===== src/rtl/spi_master_ctrl.sv =====
// SPI mode-0 master: MSB-first word serializer/deserializer with valid/ready host side,
// programmable chip-select setup/hold/idle timing and multi-word bursts under one csn.
module spi_master_ctrl #(
  parameter int unsigned DATA_WIDTH = 8,
  parameter int unsigned CLK_DIV    = 4,
  parameter int unsigned CS_SETUP   = 2,
  parameter int unsigned CS_HOLD    = 2,
  parameter int unsigned CS_IDLE    = 2
) (
  input  logic                  clk_clk,
  input  logic                  reset_reset_n,
  input  logic [DATA_WIDTH-1:0] tx_data,
  input  logic                  tx_hold_cs,
  input  logic                  tx_valid,
  output logic                  tx_ready,
  output logic [DATA_WIDTH-1:0] rx_data,
  output logic                  rx_valid,
  output logic                  busy,
  output logic                  spi_csn,
  output logic                  spi_sck,
  output logic                  spi_mosi,
  input  logic                  spi_miso
);

  localparam int unsigned BW = $clog2(DATA_WIDTH);

  typedef enum logic [2:0] {
    IDLE, SETUP, HIGH, LOW, BURST_WAIT, HOLD, GAP
  } state_t;

  state_t                r_state;
  state_t                w_nxt;
  logic [15:0]           r_cnt;
  logic [15:0]           w_dur;
  logic                  w_done;
  logic                  w_ready;
  logic                  w_accept;
  logic                  w_enter_high;
  logic                  w_csn_nxt;
  logic                  w_sck_nxt;
  logic                  w_busy_nxt;
  logic                  r_csn;
  logic                  r_sck;
  logic                  r_busy;
  logic                  r_mosi;
  logic                  r_hold;
  logic                  r_last;
  logic [BW-1:0]         r_bit;
  logic [DATA_WIDTH-1:0] r_shift;
  logic [DATA_WIDTH-1:0] r_rx_data;
  logic                  r_rx_valid;

  assign w_done       = (r_cnt == '0);
  assign w_accept     = tx_valid && w_ready;
  assign w_enter_high = (w_nxt == HIGH) && (r_state != HIGH);

  // State register, phase counter and registered SPI/status outputs
  always_ff @(posedge clk_clk or negedge reset_reset_n) begin
    if (!reset_reset_n) begin
      r_state <= IDLE;
      r_cnt   <= '0;
      r_csn   <= 1'b1;
      r_sck   <= 1'b0;
      r_busy  <= 1'b0;
    end else begin
      r_state <= w_nxt;
      if (w_nxt != r_state) r_cnt <= w_dur;
      else if (!w_done)     r_cnt <= r_cnt - 16'd1;
      r_csn   <= w_csn_nxt;
      r_sck   <= w_sck_nxt;
      r_busy  <= w_busy_nxt;
    end
  end

  // The LOW state is reused as a trailing half-period after the last bit (r_last),
  // so the frame ends with a full sck-low period before BURST_WAIT or HOLD.
  always_comb begin
    w_nxt = r_state;
    w_dur = '0;
    case (r_state)
      IDLE:       if (w_accept) w_nxt = SETUP;
      SETUP:      if (w_done) w_nxt = HIGH;
      HIGH:       if (w_done) w_nxt = LOW;
      LOW:        if (w_done) begin
                    if (!r_last)    w_nxt = HIGH;
                    else if (r_hold) w_nxt = BURST_WAIT;
                    else            w_nxt = HOLD;
                  end
      BURST_WAIT: if (w_accept) w_nxt = LOW;
                  else if (!tx_valid && !tx_hold_cs) w_nxt = HOLD;
      HOLD:       if (w_done) w_nxt = GAP;
      GAP:        if (w_done) w_nxt = IDLE;
      default:    w_nxt = IDLE;
    endcase
    case (w_nxt)
      SETUP:     w_dur = 16'(CS_SETUP - 1);
      HIGH, LOW: w_dur = 16'(CLK_DIV - 1);
      HOLD:      w_dur = 16'(CS_HOLD - 1);
      GAP:       w_dur = 16'(CS_IDLE - 1);
      default:   w_dur = '0;
    endcase
  end

  always_comb begin
    w_ready    = (r_state == IDLE) || (r_state == BURST_WAIT);
    w_csn_nxt  = (w_nxt == IDLE) || (w_nxt == GAP);
    w_sck_nxt  = (w_nxt == HIGH);
    w_busy_nxt = (w_nxt != IDLE);
  end

  // One shift register serves both directions: miso enters the LSB on sck rise,
  // so the bit due on mosi at the next fall is already in the MSB.
  always_ff @(posedge clk_clk or negedge reset_reset_n) begin
    if (!reset_reset_n) begin
      r_shift    <= '0;
      r_hold     <= 1'b0;
      r_last     <= 1'b0;
      r_bit      <= '0;
      r_mosi     <= 1'b0;
      r_rx_data  <= '0;
      r_rx_valid <= 1'b0;
    end else begin
      r_rx_valid <= 1'b0;
      if (w_accept) begin
        r_shift <= tx_data;
        r_hold  <= tx_hold_cs;
        r_bit   <= BW'(DATA_WIDTH - 1);
        r_last  <= 1'b0;
        r_mosi  <= tx_data[DATA_WIDTH-1];
      end else if (w_enter_high) begin
        r_shift <= {r_shift[DATA_WIDTH-2:0], spi_miso};
      end else if (r_state == HIGH && w_done) begin
        if (r_bit != '0) begin
          r_bit  <= r_bit - BW'(1);
          r_mosi <= r_shift[DATA_WIDTH-1];
        end else begin
          r_last     <= 1'b1;
          r_rx_data  <= r_shift;
          r_rx_valid <= 1'b1;
        end
      end else if (r_state == HOLD && w_done) begin
        r_mosi <= 1'b0;
      end
    end
  end

  assign tx_ready = w_ready;
  assign rx_data  = r_rx_data;
  assign rx_valid = r_rx_valid;
  assign busy     = r_busy;
  assign spi_csn  = r_csn;
  assign spi_sck  = r_sck;
  assign spi_mosi = r_mosi;

endmodule


===== config.mk =====
export PLATFORM = ihp-sg13g2
export DESIGN_NAME = spi_master_ctrl
export DESIGN_NICKNAME = d
export VERILOG_FILES = /design/src/rtl/spi_master_ctrl.sv
export SDC_FILE = /design/constraint.sdc
export NUM_CORES = 1
export LEC_CHECK = 0
export BUFFER_PORTS_ARGS = -buffer_cell sg13g2_buf_2
export CAP_MARGIN = 30
export CORE_UTILIZATION = 52
export DETAILED_ROUTE_END_ITERATION = 10
export HOLD_SLACK_MARGIN = 0.02
export PLACE_DENSITY = 0.77
export REMOVE_ABC_BUFFERS = 1
export SYNTH_ARGS = -nofsm -noshare
export SYNTH_HDL_FRONTEND = slang
export SYNTH_SLANG_ARGS = --single-unit

===== constraint.sdc =====
create_clock -name clk_clk -period 1.59 [get_ports clk_clk]
set_clock_uncertainty 0.05 [all_clocks]
set_input_delay 0.318 -clock clk_clk [delete_from_list [all_inputs] [get_ports clk_clk]]
set_output_delay 0.318 -clock clk_clk [all_outputs]
set_load 0.02 [all_outputs]

==> impl_metrics.toml <==
[outcome]
run_status = "finished clean"

[die]
number_of_ports_placed_on_the_die_boundary = 27
fp-row-count = 22
dieArea_um2 = 15200
core-area_um2 = 7300
n_taps = 0
start_util = 0.554
die-height_um = 123
fp.dieW_um = 123

[critical_path]
crit_buf_inv = 2
rrSetupSlack_ns = 0.13
crit_cells = 8
critPathLaunch = "r_cnt[10]"
crit_path_dat_ns = 1.52
crit_slowest_cell = "dfrbpq_1"
crit_path_max_fanout = 8
r2r_end = "r_cnt[13]"
r2r_start = "r_cnt[10]"
timing.setup.critical_path_class = "reg2reg"
r2r_cells = 8
worstSetupEndpointType = "register"
timing.critical_path.required_ns = 1.65
cp_cell_sequence = "nor4_2, nand3_1, buf_1, nor2_1, nand2_1, nand3_1, buf_1, nor2_1"
critical-path-max-stage-delay_ns = 0.19
kind_of_cell_adding_the_most_delay_to_the_critical_path = "simple AND/OR/NAND/NOR gates"
cp-start-kind = "register"
crit_path_end = "r_cnt[13]"

[synth]
yosys_warnings = 1
synth_top_cells_by_count = "dfrbpq_1, mux2_1, nor2_1"
yosys.cell_count.top_type = "dfrbpq_1"
yosys.area.top_type_share = 0.545
synth_seq_cells = 45
ys_dominant_reg_cell = "dfrbpq_1"
synthesis.instances = 207
synth_cell_types = 31
yosys-top-cells-area = "dfrbpq_1, mux2_1, o21ai_1"
synth-seq-area-share = 0.545
netlist.top_cell.by_area = "dfrbpq_1"
synth_area_um2 = 4040
post_synth.cell_area_avg_um2 = 19.5

[timing]
timing_max_transition_violations_final = 0
fin_crit_ns = 1.46
final.setup.tns_ns = 0
worst_slew_margin_rel = 0.890
final_hold_violation_count = 0
setup_ws_ns = 0.131
setup-violations-final = 0
max_slew.worst_pin.slew_ns = 0.275
max_clock_freq_ghz = 0.686
fin_crit_sh = 0.917
drv_fanout = 0

[global_routing]
first_global_vias = 1722
wire_length_of_the_first_global_routing_pass_um = 9760
antenna_violations_before_repair = 0
globalRoute.totalOverflow = 0
maximum_number_of_pins_on_one_net_before_global_route_repair = 9
track_usage = 0.0567

[cts]
ctsHoldBuffers = 0
clock_latency_ns = 0.23
cts-htree-levels = 3
cts_buffer_depth = 2
numClockSinks = 45
cts_tree = "built"
numCtsBuffers = 9
clkTransAtPathRegs_ns = 0.04
ctsRootBufferMaster = "buf_4"

[routing]
detail_route.drc_violations = 0
first_pass_iters = 4
routedWlPerCell_um = 21.6
totalWireLength_um = 5930
final_antenna_net_count = 0
vias_per_cell = 5.98
drtIter0Drc = 103
via_count = 1638

[layout]
design.final.nets = 286
area_delta_synth_final_pct = 14.5
antenna_cells = 0
final-instance-count-excl-fill = 274
post_route_cells_drive_above_1_share = 0.182

[placement]
place_worst_setup_slack_ns = -0.0907
placed_cells = 261
gpl.final_weighted_congestion = 0.489
detailedPlacementHpwl_um = 4560
count_of_buffers_from_port_buffering = 26

[power]
total_leakage_power_nw = 196
p_per_area_nw_per_um2 = 776
vdd_ir_drop_max_v = 0.00377
p_total_mw = 3.59

[hold_path]
min-delay-path-class = "in2reg"
min_from = "spi_miso"

[job]
maxCapViolCount = 0
==> cell usage in the layout, fill, tap and decap left out <==
cell type and instances:
nor2b_1 7, nand3b_1 4, nand2b_1 3, nor4_2 4, a221oi_1 1, buf_8 2
a21oi_1 12, xor2_1 4, xnor2_1 2, nor3_2 3, nand2_1 11, a22oi_1 2
nor4_1 2, nor2_1 17, or3_2 1, or4_1 2, or3_1 4, inv_1 12
buf_1 34, buf_2 29, nand4_1 2, or2_1 1, mux2_1 25, mux2_2 2
and3_1 3, o21ai_1 14, dfrbpq_1 45, nand3_1 12, buf_4 9, nor3_1 3
and2_1 2
==> stage by stage <==
stage / hold slack (ns) / utilization / instance area [um^2]
floorplan: 0.217 / - / 3910
global placement: 0.224 / 0.608 / 4440
detailed placement: 0.228 / 0.608 / 4440
CTS: 0.220 / 0.631 / 4610
global route: 0.205 / 0.634 / 4630
finish: 0.229 / 0.634 / 4630
==> layer usage <==
| layer | wire length [um] | global-route usage | vias to the layer above |
|---|---|---|---|
| Metal4 | 153 | 0 | 2 |
| Metal2 | 3120 | 0.145 | 712 |
| Metal3 | 2650 | 0.0890 | 26 |
| Metal1 | - | - | 898 |
| Metal5 | 2 | 0 | - |
==> sequential cells by signal (all words and copies together) (netlist names) <==
| signal | flops |
|---|---|
| spi_sck | 1 |
| r_state | 3 |
| r_bit | 3 |
| r_hold | 1 |
| r_last | 1 |
| spi_csn | 1 |
| spi_mosi | 1 |
| busy | 1 |
| r_shift | 8 |
| rx_data | 8 |
| rx_valid | 1 |
| r_cnt | 16 |
==> power by group <==
group / internal, mW / switching (mW)
clock: 0.213 / 0.239
combinational: 0.586 / 0.481
sequential: 1.95 / 0.127
total: 2.74 / 0.848
==> worst min-delay path by stage <==
stage,end,slack (ns),cells past startpoint
after floorplan,r_cnt[15],0.22,2
after global placement,spi_mosi,0.22,2
after detailed placement,spi_mosi,0.23,2
after CTS,r_shift[0],0.22,2
after global routing,r_shift[0],0.21,2
final,r_shift[0],0.23,2
==> worst register-to-register path, delay by kind of cell, from the launching register on <==
kind / cells / stage delay [ns]
and+or+nand+nor: 6 / 0.78
DFF: 1 / 0.19
buffers and inverters: 2 / 0.34
==> final cells by class <==
class	count	area, um^2
fillers	352	2670
flip-flops and latches	45	2200
multi-input cells	143	1670
repair buffers	65	557
clock buffers	9	131
inverters	9	49.0
clock inverters	3	16.3
==> timing repair <==
action                                  in CTS  in global routing
endpoints found under the setup margin       8                 14
setup buffers                                1                  0
endpoints found under the hold margin        0                  0
gates resized for setup                      0                  4
pin swaps                                    1                  0
==> cells by family (layout without fill, tap and decap cells) <==
group,count (synthesis),in the layout,synth area share
simple gates,81,81,0.198
flops,45,45,0.545
compound gates,29,29,0.0673
mux,27,27,0.122
buf+inv,19,86,0.0458
xor+xnor,6,6,0.0215
Power figures use the tool's default switching activity.
